$ cat config.mk
export PLATFORM = asap7
export DESIGN_NAME = pattern_machine
export DESIGN_NICKNAME = d
export VERILOG_FILES = /design/src/rtl/pattern_machine_pkg.sv /design/src/rtl/pm_next_state.sv /design/src/rtl/pattern_machine.sv
export SDC_FILE = /design/constraint.sdc
export NUM_CORES = 1
export LEC_CHECK = 0
export ABC_CLOCK_PERIOD_IN_PS = 340
export BUFFER_PORTS_ARGS = -buffer_cell BUFx2_ASAP7_75t_R
export CAP_MARGIN = 0
export CORE_AREA = 1 1 5.1 5.3
export CORNER = TC
export DETAILED_ROUTE_END_ITERATION = 10
export DIE_AREA = 0 0 6.1 6.3
export GPL_ROUTABILITY_DRIVEN = 1
export REMOVE_ABC_BUFFERS = 1
export SLEW_MARGIN = 0
export SYNTH_ARGS = -nofsm -noshare
export SYNTH_HDL_FRONTEND = slang
export SYNTH_SLANG_ARGS = --single-unit
$ cat constraint.sdc
# times in ps, capacitances in fF
create_clock -name CLK -period 340 [get_ports CLK]
set_clock_uncertainty 15 [all_clocks]
set_input_delay 68 -clock CLK [delete_from_list [all_inputs] [get_ports CLK]]
set_output_delay 68 -clock CLK [all_outputs]
set_load 5 [all_outputs]
$ cat src/rtl/pattern_machine_pkg.sv
// Shared constants and helpers for the serial pattern matcher.
// Default geometry: 4-bit pattern 1011, 8-bit match counter.
package pattern_machine_pkg;

  localparam int DEF_PAT_W = 4;
  localparam int DEF_CNT_W = 8;
  localparam logic [DEF_PAT_W-1:0] DEF_PATTERN = 4'b1011;

  // Ceiling log2; returns 0 for n <= 1.
  function automatic int clog2(input int n);
    int r;
    r = 0;
    for (int i = 0; i < 31; i++) begin
      if ((1 << i) < n) r = i + 1;
    end
    return r;
  endfunction

endpackage

$ cat src/rtl/pm_next_state.sv
// Combinational prefix-function transition for the pattern matcher.
// Zero latency; pure function of (s, x), no flow control.
module pm_next_state
  import pattern_machine_pkg::*;
#(
  parameter int                PAT_W   = DEF_PAT_W,
  parameter logic [PAT_W-1:0]  PATTERN = DEF_PATTERN,
  parameter bit                OVERLAP = 1'b1,
  parameter int                SW      = clog2(DEF_PAT_W + 1)
) (
  input  logic [SW-1:0] s,
  input  logic          x,
  output logic [SW-1:0] s_nxt
);

  // Build the string "matched prefix + new bit" and find the longest
  // pattern prefix that is also its suffix; a full match is followed by
  // the failure length, or by a fresh start when overlap is disabled.
  function automatic int step(input int cur, input logic xb);
    logic [PAT_W:0]   t;
    logic [PAT_W:0]   sh;
    logic [PAT_W-1:0] pp;
    int               base;
    int               len;
    int               best;
    logic             ok;
    base = (cur == PAT_W && OVERLAP == 1'b0) ? 0 : cur;
    t    = '0;
    for (int j = 0; j <= PAT_W; j++) begin
      if (j < base) begin
        pp   = PATTERN >> (PAT_W - 1 - j);
        t[j] = pp[0];
      end else if (j == base) begin
        t[j] = xb;
      end
    end
    len  = base + 1;
    best = 0;
    for (int k = 1; k <= PAT_W; k++) begin
      if (k <= len) begin
        ok = 1'b1;
        for (int i = 0; i < PAT_W; i++) begin
          if (i < k) begin
            pp = PATTERN >> (PAT_W - 1 - i);
            sh = t >> (len - k + i);
            if (pp[0] != sh[0]) ok = 1'b0;
          end
        end
        if (ok) best = k;
      end
    end
    return best;
  endfunction

  always_comb begin
    s_nxt = '0;
    for (int c = 0; c <= PAT_W; c++) begin
      if (int'(s) == c) s_nxt = SW'(step(c, x));
    end
  end

endmodule

$ cat src/rtl/pattern_machine.sv
// Serial pattern detector: S = matched prefix length, F = full match, optional counter.
// One cycle per consumed bit; en=0 holds all state. Counter built only with PATTERN_MACHINE_COUNT_EN.
module pattern_machine
  import pattern_machine_pkg::*;
#(
  parameter int               PAT_W   = DEF_PAT_W,
  parameter logic [PAT_W-1:0] PATTERN = DEF_PATTERN,
  parameter bit               OVERLAP = 1'b1,
  parameter int               CNT_W   = DEF_CNT_W
) (
  input  logic                          CLK,
  input  logic                          RESET,
  input  logic                          x,
  input  logic                          en,
  output logic                          F,
  output logic [clog2(PAT_W + 1)-1:0]   S,
  output logic [CNT_W-1:0]              match_cnt
);

  localparam int SW = clog2(PAT_W + 1);

  logic [SW-1:0] s_nxt;

  pm_next_state #(
    .PAT_W   (PAT_W),
    .PATTERN (PATTERN),
    .OVERLAP (OVERLAP),
    .SW      (SW)
  ) u_next (
    .s     (S),
    .x     (x),
    .s_nxt (s_nxt)
  );

  always_ff @(posedge CLK) begin
    if (RESET) S <= '0;
    else if (en) S <= s_nxt;
  end

  assign F = (S == SW'(PAT_W));

`ifdef PATTERN_MACHINE_COUNT_EN
  logic [CNT_W-1:0] cnt_q;

  // Saturates at all-ones rather than wrapping.
  always_ff @(posedge CLK) begin
    if (RESET) cnt_q <= '0;
    else if (en && s_nxt == SW'(PAT_W) && cnt_q != '1) cnt_q <= cnt_q + 1'b1;
  end

  assign match_cnt = cnt_q;
`else
  assign match_cnt = '0;
`endif

endmodule

==> implementation parameters, run 1 <==
Parameter                              Value

Global routing
  Maximum number of pins on one net before global-route repair ... 7
  Overflow left after global routing ... 0
  Total global routing track utilization ... 0.0213
  Global-route wire length before repair ... 96 µm
  Number of global-route vias before repair ... 269

Logic synthesis
  Top cell type by total area after synthesis ... DFFHQNx1
  Syn Inst Count ... 33
  Synth Flop Type ... DFFHQNx1
  Fraction of registers with async set/reset ... 0
  Synth cell count leaders ... BUFx2 (8), OA21x2 (4), DFFHQNx1 (3), INVx1 (3)
  Leading post-synthesis cells by cell area ... DFFHQNx1 (26%), BUFx2 (17%), OA21x2 (12%), OR4x1 (6.0%), AND3x1 (5.2%)
  Avg Synthesized Cell Area ... 0.103 µm²
  Count of distinct cell types in the synthesized netlist ... 15
  Share of the synthesized area in the top cell type ... 0.258
  Top-count cell post-synth ... BUFx2
  Synth warn ... 1
  Mapped Area ... 3.40 µm²
  FF+latch count, synth ... 3
  Sequential-to-total area share from yosys stat ... 0.258

Timing
  Fin crit share ... 0.769
  Final hold violation count ... 0
  Minimum hold slack ... 29.8 ps
  Actual slew at the worst max-slew pin ... 66.9 ps
  Unrepaired setup endpoints after global routing ... no
  Tightest slew margin relative to the limit ... 0.791
  Setup Viol. Count Final ... 0
  Post-route setup TNS ... 0 ps
  Final setup margin ... 78.5 ps
  Pins Over Slew Limit ... 0
  Final critical delay including setup and external delays ... 261 ps
  Maximum achievable frequency ... 3820 MHz

Worst setup path
  Minimum setup slack among reg-to-reg paths ... 148 ps
  Class of the most critical setup path ... register to output port
  Ordered cell list for the critical path ... INVx4, AND3x1, BUFx2
  Required time of the critical path ... 257 ps
  Number of buffers and inverters on the critical path ... 2
  Arrival time reported for the critical path endpoint ... 178 ps
  Launching element type of the critical path ... register
  Category of cells accounting for the largest share of critical-path delay ... flip-flops
  Slowest cell on the critical path ... DFFHQNx1
  Largest stage delay on the critical path ... 74 ps
  Type of destination of the critical path ... output port
  Max Fanout on Critical Path ... 6

Power and ir drop
  Sequential fraction of design power ... 0.326
  Leakage power total ... 3.79 nW
  Combinational group share of total power ... 0.212
  Peak ir drop on the vdd network ... 0.00109 V
  Int Power ... 25.2 µW
  Fraction of power spent switching nets ... 0.317
  Clock network fraction of design power ... 0.462
  Total net switching power ... 11.7 µW
  Pwr per Cell Area ... 7680 nW/µm²

Route
  Wire length on M4 ... 14 µm
  Total vias in the final route ... 295
  Ratio of routed vias to standard cells ... 4.04
  Final wirelength ... 65 µm
  Wire length the detailed router placed on M2 ... 19 µm
  DR WL/cell ... 0.890 µm
  Number of routed nets with antenna violations ... 0
  Final routed DRC violation total ... 0
  Violation count after the first detailed-route iteration ... 0
  Wire length on M3 ... 26 µm
  First-pass detailed-route iteration total ... 1

Floorplanning
  Area of the placeable core ... 16.4 µm²
  Rows ... 15
  I/O pin cnt ... 16
  Die outline width ... 6.10 µm
  Initial core utilization ... 0.207
  Die Footprint ... 38.4 µm²
  Vert. Die Dim ... 6.30 µm

CTS
  Number of levels in the clock H-tree ... 1
  Clock Path Buffers ... 2
  Setup repair bufs after CTS ... 0
  TritonCTS clock tree ... built
  Clock slew seen by the registers of the worst setup and hold paths ... 9 ps
  Worst skew pair latency ... 34 ps
  Number of buffers inserted by hold repair at cts ... 0
  Quantity of gates resized following cts ... 0
  Number of buffers added by the clock tree synthesis step ... 3
  Clk sinks ... 3
  Root Driver ... BUFx2

Placed design
  DP Wirelength ... 54.4 µm
  Final weighted congestion in routability-driven placement ... 0.469
  Port buffer count ... 7
  Pre-CTS setup slack ... 116 ps

Cells and area
  Largest registers ... S x3
  Largest reg by FF count ... S
  Ant diodes ... 0
  Layout overhead on the synthesized area ... 41.2%
  Fraction of layout instances using a drive strength above 1 ... 0.442
  Post-layout nets ... 48
  Number of flip-flops under the largest register name ... 3

Run status
  Run status ... complete, no violations

Job
  Max-cap violation count ... 0

Worst hold path
  Worst min-delay path class ... primary input to register
metal layers:
| metal | global-route usage | part of all wire |
|---|---|---|
| M2 | 0.0296 | 0.29 |
| M3 | 0.0334 | 0.40 |
| M4 | 0.0264 | 0.22 |
| M5 | 0.0196 | 0.062 |
| M6 | 0 | 0 |
| M7 | 0 | 0 |
logic make-up (layout without fill, tap and decap cells):
kind of cell | Yosys count | count (layout) | synth area share
compound gates | 7 | 7 | 0.215
buf+inv | 14 | 17 | 0.292
flops | 3 | 3 | 0.258
other cells | 1 | 8 | 0.0129
simple gates | 8 | 8 | 0.223
cell type report:
cell class	count	area, µm²
fill	83	11.6
multi-input combinational	15	1.49
sequential	3	0.875
tap	30	0.875
timing repair buffer	7	0.510
inverter	6	0.408
tie	8	0.350
clock buffer	4	0.292
power groups by stage:
stage / sequential (mW) / clock (mW) / combinational (mW)
CTS: 0.0120 / 0.0172 / 0.00778
global placement: 0.0122 / 0 / 0.00779
floorplan: 0.0121 / 0 / 0.00604
finish: 0.0120 / 0.0170 / 0.00782
detailed placement: 0.0122 / 0 / 0.00778
global route: 0.0120 / 0.0179 / 0.00808
stage by stage:
stage | std cells | power, mW | utilization | instance area, µm²
after detailed placement | 69 | 0.0200 | 0.275 | 4.51
final | 73 | 0.0368 | 0.292 | 4.80
after global placement | 69 | 0.0200 | 0.275 | 4.51
after global routing | 73 | 0.0380 | 0.292 | 4.80
after CTS | 73 | 0.0370 | 0.292 | 4.80
after floorplan | 32 | 0.0182 | - | 3.12
final timing paths:
check                                        from                 to  cells past startpoint
worst min-delay path                        RESET  S[1]$_SDFFE_PP0P_                      2
worst max register to register  S[0]$_SDFFE_PP0P_  S[0]$_SDFFE_PP0P_                      3
worst max-delay path            S[2]$_SDFFE_PP0P_                  F                      3
worst min register to register  S[1]$_SDFFE_PP0P_  S[1]$_SDFFE_PP0P_                      2
placed cells by master, fill, tap and decap left out, types with 2 or more instances in the layout:
cell type / n
OR4x1: 2
INVx1: 3
AND3x1: 2
DFFHQNx1: 3
INVx4: 2
OA21x2: 4
BUFx2: 11
TIELOx1: 8
NOR2x1: 2
Power figures use the tool's default switching activity.
==> run 2: changes to the inputs <==
Settings changed: ABC_CLOCK_PERIOD_IN_PS 340 to 245.
Clock period 340 ps to 245 ps, I/O delays scaled along.
==> implementation parameters, run 2 (synthesis results as in run 1) <==
Parameter                              Value

Run status
  Run status ... complete, no violations

Placed design
  DP Wirelength ... 55.7 µm
  Post-placement cell area ... 4.51 µm²
  Final weighted congestion in routability-driven placement ... 0.472
  Port buffer count ... 7
  Number of placed instances, taps included ... 69
  Pre-CTS setup slack ... 40.0 ps

Job
  Max-cap violation count ... 0

Worst setup path
  Max Fanout on Critical Path ... 5
  Largest stage delay on the critical path ... 75 ps
  Category of cells accounting for the largest share of critical-path delay ... flip-flops
  Launching element type of the critical path ... register
  Ordered cell list for the critical path ... AND3x1, BUFx2
  Number of buffers and inverters on the critical path ... 1
  Class of the most critical setup path ... register to output port
  Arrival time reported for the critical path endpoint ... 172 ps
  Required time of the critical path ... 181 ps
  Minimum setup slack among reg-to-reg paths ... 49 ps
  Type of destination of the critical path ... output port
  Slowest cell on the critical path ... DFFHQNx1

CTS
  Clock slew seen by the registers of the worst setup and hold paths ... 9 ps
  Number of buffers inserted by hold repair at cts ... 0
  Clock Path Buffers ... 2
  Worst skew pair latency ... 34 ps
  Number of buffers added by the clock tree synthesis step ... 3
  TritonCTS clock tree ... built
  Number of levels in the clock H-tree ... 1
  Clk sinks ... 3
  Root Driver ... BUFx2

Cells and area
  Fraction of layout instances using a drive strength above 1 ... 0.489
  Ant diodes ... 0
  Post-layout nets ... 50
  Number of flip-flops under the largest register name ... 3
  Top library cells by usage in the layout, fill and taps aside ... BUFx2 (11), TIELOx1 (8), OA21x2 (4)
  Largest reg by FF count ... S
  Most frequent standard cell in the layout excluding fill and tap cells ... BUFx2
  Largest registers ... S x3
  Final cell count without fillers ... 75
  Layout overhead on the synthesized area ... 46.8%
  Final std cell area, no fill ... 4.99 µm²

Timing
  Actual slew at the worst max-slew pin ... 63.5 ps
  Post-route setup TNS ... 0 ps
  Unrepaired setup endpoints after global routing ... no
  Maximum achievable frequency ... 4240 MHz
  Fin crit share ... 0.963
  Final hold violation count ... 0
  Final setup margin ... 9.00 ps
  Final critical delay including setup and external delays ... 236 ps
  Pins Over Slew Limit ... 0
  Setup Viol. Count Final ... 0
  Tightest slew margin relative to the limit ... 0.801

Route
  Final wirelength ... 70 µm
  Total vias in the final route ... 288
  Wire length on M4 ... 15 µm
  First-pass detailed-route iteration total ... 1
  Number of routed nets with antenna violations ... 0
  Final routed DRC violation total ... 0
  Ratio of routed vias to standard cells ... 3.84
  Violation count after the first detailed-route iteration ... 0
  Wire length the detailed router placed on M2 ... 19 µm
  DR WL/cell ... 0.933 µm
  Wire length on M3 ... 28 µm

Power and ir drop
  Leakage power total ... 4.26 nW
  Pwr per Cell Area ... 10300 nW/µm²
  Peak ir drop on the vdd network ... 0.00176 V

Floorplanning
  Rows ... 15
  Die outline width ... 6.10 µm
  I/O pin cnt ... 16
  Vert. Die Dim ... 6.30 µm
  Die Footprint ... 38.4 µm²
  Initial core utilization ... 0.207
  Area of the placeable core ... 16.4 µm²

Worst hold path
  Worst min-delay path class ... primary input to register

Global routing
  Overflow left after global routing ... 0
  Global-route wire length before repair ... 106 µm
  Number of global-route vias before repair ... 270
  Maximum number of pins on one net before global-route repair ... 7
  Total global routing track utilization ... 0.0244
[run 2: routing by layer]
metal	GRT usage	part of all wire	up-vias
M3	0.0293	0.40	27
M4	0.0321	0.21	9
M2	0.0398	0.27	135
M7	0	0	-
M5	0.0261	0.086	0
M6	0	0	0
M1	-	-	117
[run 2: power by group]
| part | internal [mW] | switching [mW] | total [mW] |
|---|---|---|---|
| Clock | 0.0162 | 0.00744 | 0.0237 |
| Sequential | 0.0154 | 0.00117 | 0.0166 |
| Combinational | 0.00327 | 0.00763 | 0.0109 |
| Total | 0.0350 | 0.0162 | 0.0512 |
[run 2: worst register-to-register path: cells and delay by family, from the launching register on]
kind / cells / stage delay, ps
AO/OA/AOI/OAI: 3 / 78
flip-flops: 1 / 70
buffers and inverters: 1 / 29
[run 2: per-stage QoR]
step	power [mW]	hold slack, ps	util
floorplan	0.0252	28.7	-
global placement	0.0277	47.3	0.275
detailed placement	0.0277	47.4	0.275
CTS	0.0513	10.3	0.292
global route	0.0530	10.4	0.304
finish	0.0512	10.7	0.304
[run 2: final cells by class]
class	instances	area, µm²
inverters	6	0.408
tie cells	8	0.350
flip-flops and latches	3	0.889
multi-input cells	15	1.49
well taps	30	0.875
clock buffers	4	0.292
repair buffers	9	0.685
fillers	98	11.4
[run 2: what timing repair did]
item                                    in CTS  in global routing
resized for setup                            0                  1
setup buffers                                0                  2
endpoints found under the setup margin       0                  1
[run 2: final timing paths]
kind / start / to / depth (start not counted)
max: S[0]$_SDFFE_PP0P_ / F / 2
min: RESET / S[1]$_SDFFE_PP0P_ / 2
max reg2reg: S[2]$_SDFFE_PP0P_ / S[0]$_SDFFE_PP0P_ / 4
min reg2reg: S[0]$_SDFFE_PP0P_ / S[1]$_SDFFE_PP0P_ / 3
==> run 3: changes to the inputs <==
Settings changed: ABC_CLOCK_PERIOD_IN_PS 245 to 226.
Clock period 245 ps to 226 ps, I/O delays scaled along.
==> implementation parameters, run 3 (synthesis results as in run 1) <==
Parameter                              Value

Run status
  Run status ... complete, no violations

Route
  Final wirelength ... 72 µm
  Total vias in the final route ... 302
  Violation count after the first detailed-route iteration ... 3
  First-pass detailed-route iteration total ... 2
  Ratio of routed vias to standard cells ... 3.92
  Wire length on M4 ... 12 µm
  DR WL/cell ... 0.935 µm
  Wire length the detailed router placed on M2 ... 20 µm
  Final routed DRC violation total ... 0
  Number of routed nets with antenna violations ... 0
  Wire length on M3 ... 31 µm

Global routing
  Most heavily used metal layer in global routing ... M2
  M4 layer usage reported by global route ... 0.0229
  Global Route M3 Usage ... 0.0358
  Overflow left after global routing ... 0
  Total global routing track utilization ... 0.0252
  M2 track demand over resource ... 0.0378
  Number of global-route vias before repair ... 286
  Global-route wire length before repair ... 108 µm
  Maximum number of pins on one net before global-route repair ... 7

Worst setup path
  Required time of the critical path ... 166 ps
  Launching element type of the critical path ... register
  Arrival time reported for the critical path endpoint ... 160 ps
  Startpoint of the worst register-to-register path ... S[0]$_SDFFE_PP0P_
  Type of destination of the critical path ... output port
  Max Fanout on Critical Path ... 2
  Source of the critical timing path ... S[2]$_SDFFE_PP0P_
  Class of the most critical setup path ... register to output port

Cells and area
  Layout overhead on the synthesized area ... 54.9%
  Fillers ... 96
  Area of the multi-input gates ... 1.49 µm²
  Most frequent standard cell in the layout excluding fill and tap cells ... BUFx2
  Top library cells by usage in the layout, fill and taps aside ... BUFx2 (10), TIELOx1 (8), OA21x2 (4), BUFx3 (4)
  Ant diodes ... 0
  Largest registers ... S x3
  Final cell count without fillers ... 77
  Fraction of layout instances using a drive strength above 1 ... 0.553
  Post-layout nets ... 52
  Largest reg by FF count ... S
  Number of flip-flops under the largest register name ... 3
  Combined flip-flop and latch cell area ... 0.919 µm²

Power and ir drop
  Peak ir drop on the vdd network ... 0.00103 V
  Pwr per Cell Area ... 10800 nW/µm²
  Leakage power total ... 4.93 nW

CTS
  Root Driver ... BUFx2
  TritonCTS clock tree ... built
  Number of buffers added by the clock tree synthesis step ... 3
  Clock Path Buffers ... 2
  Worst skew pair latency ... 34 ps
  Number of buffers inserted by hold repair at cts ... 0
  Clock slew seen by the registers of the worst setup and hold paths ... 10 ps
  Clk sinks ... 3
  Number of levels in the clock H-tree ... 1

Timing
  Pins Over Slew Limit ... 0
  Maximum achievable frequency ... 4530 MHz
  Fin crit share ... 0.976
  Minimum hold slack ... 5.09 ps
  Post-route setup TNS ... 0 ps
  Actual slew at the worst max-slew pin ... 42.8 ps
  Final hold violation count ... 0
  Final critical delay including setup and external delays ... 221 ps
  Tightest slew margin relative to the limit ... 0.866
  Setup Viol. Count Final ... 0

Floorplanning
  Die Footprint ... 38.4 µm²
  Initial core utilization ... 0.207
  I/O pin cnt ... 16
  Vert. Die Dim ... 6.30 µm
  Rows ... 15
  Area of the placeable core ... 16.4 µm²
  Die outline width ... 6.10 µm

Worst hold path
  Worst min-delay path class ... primary input to register
  Beginning of the worst hold path ... RESET

Placed design
  Port buffer count ... 7
  Number of placed instances, taps included ... 69
  Final weighted congestion in routability-driven placement ... 0.471
  DP Wirelength ... 54.2 µm

Job
  Max-cap violation count ... 0
run 3: power by group:
group	internal [mW]	leakage, nW	switching (mW)
sequential	0.0169	0.823	0.00118
clock	0.0176	0.273	0.00831
combinational	0.00436	3.83	0.00863
run 3: timing repair:
action                                  in CTS  in global routing
gates cloned                                 0                  0
endpoints found under the setup margin       1                  1
resized for setup                            4                  0
setup buffers                                1                  3
run 3: metal layers:
| layer | share of wire | vias up |
|---|---|---|
| M6 | 0 | 0 |
| M5 | 0.083 | 0 |
| M7 | 0 | - |
| M2 | 0.28 | 145 |
| M3 | 0.43 | 25 |
| M1 | - | 121 |
| M4 | 0.17 | 11 |
run 3: stage by stage:
stage                     total power [mW]  utilization  instance area [µm²]  setup slack [ps]
after floorplan                     0.0273            -                 3.12              28.2
after global placement              0.0301        0.275                 4.51              26.4
after detailed placement            0.0301        0.275                 4.51              25.4
after CTS                           0.0564        0.301                 4.94              2.63
after global routing                0.0599        0.321                 5.26            -0.730
final                               0.0570        0.321                 5.26              5.47
run 3: path summary, 6_finish.rpt:
path	to	slack, ps	depth (start not counted)
worst max-delay path	F	5	3
worst min-delay path	S[1]$_SDFFE_PP0P_	5	2
worst max register to register	S[0]$_SDFFE_PP0P_	25	4
worst min register to register	S[1]$_SDFFE_PP0P_	74	2
run 3: final cells by class:
class / instances / area share
Inverter: 6 / 0.0776
Multi-Input combinational cell: 15 / 0.283
Tie cell: 8 / 0.0665
Timing Repair Buffer: 11 / 0.177
Sequential cell: 3 / 0.175
Tap cell: 30 / 0.166
Clock buffer: 4 / 0.0554
run 3: critical path: stages, from the launching register on:
cell,delay (ps)
DFFHQNx2,65
INVx4,12
AND3x1,25
BUFx3,24
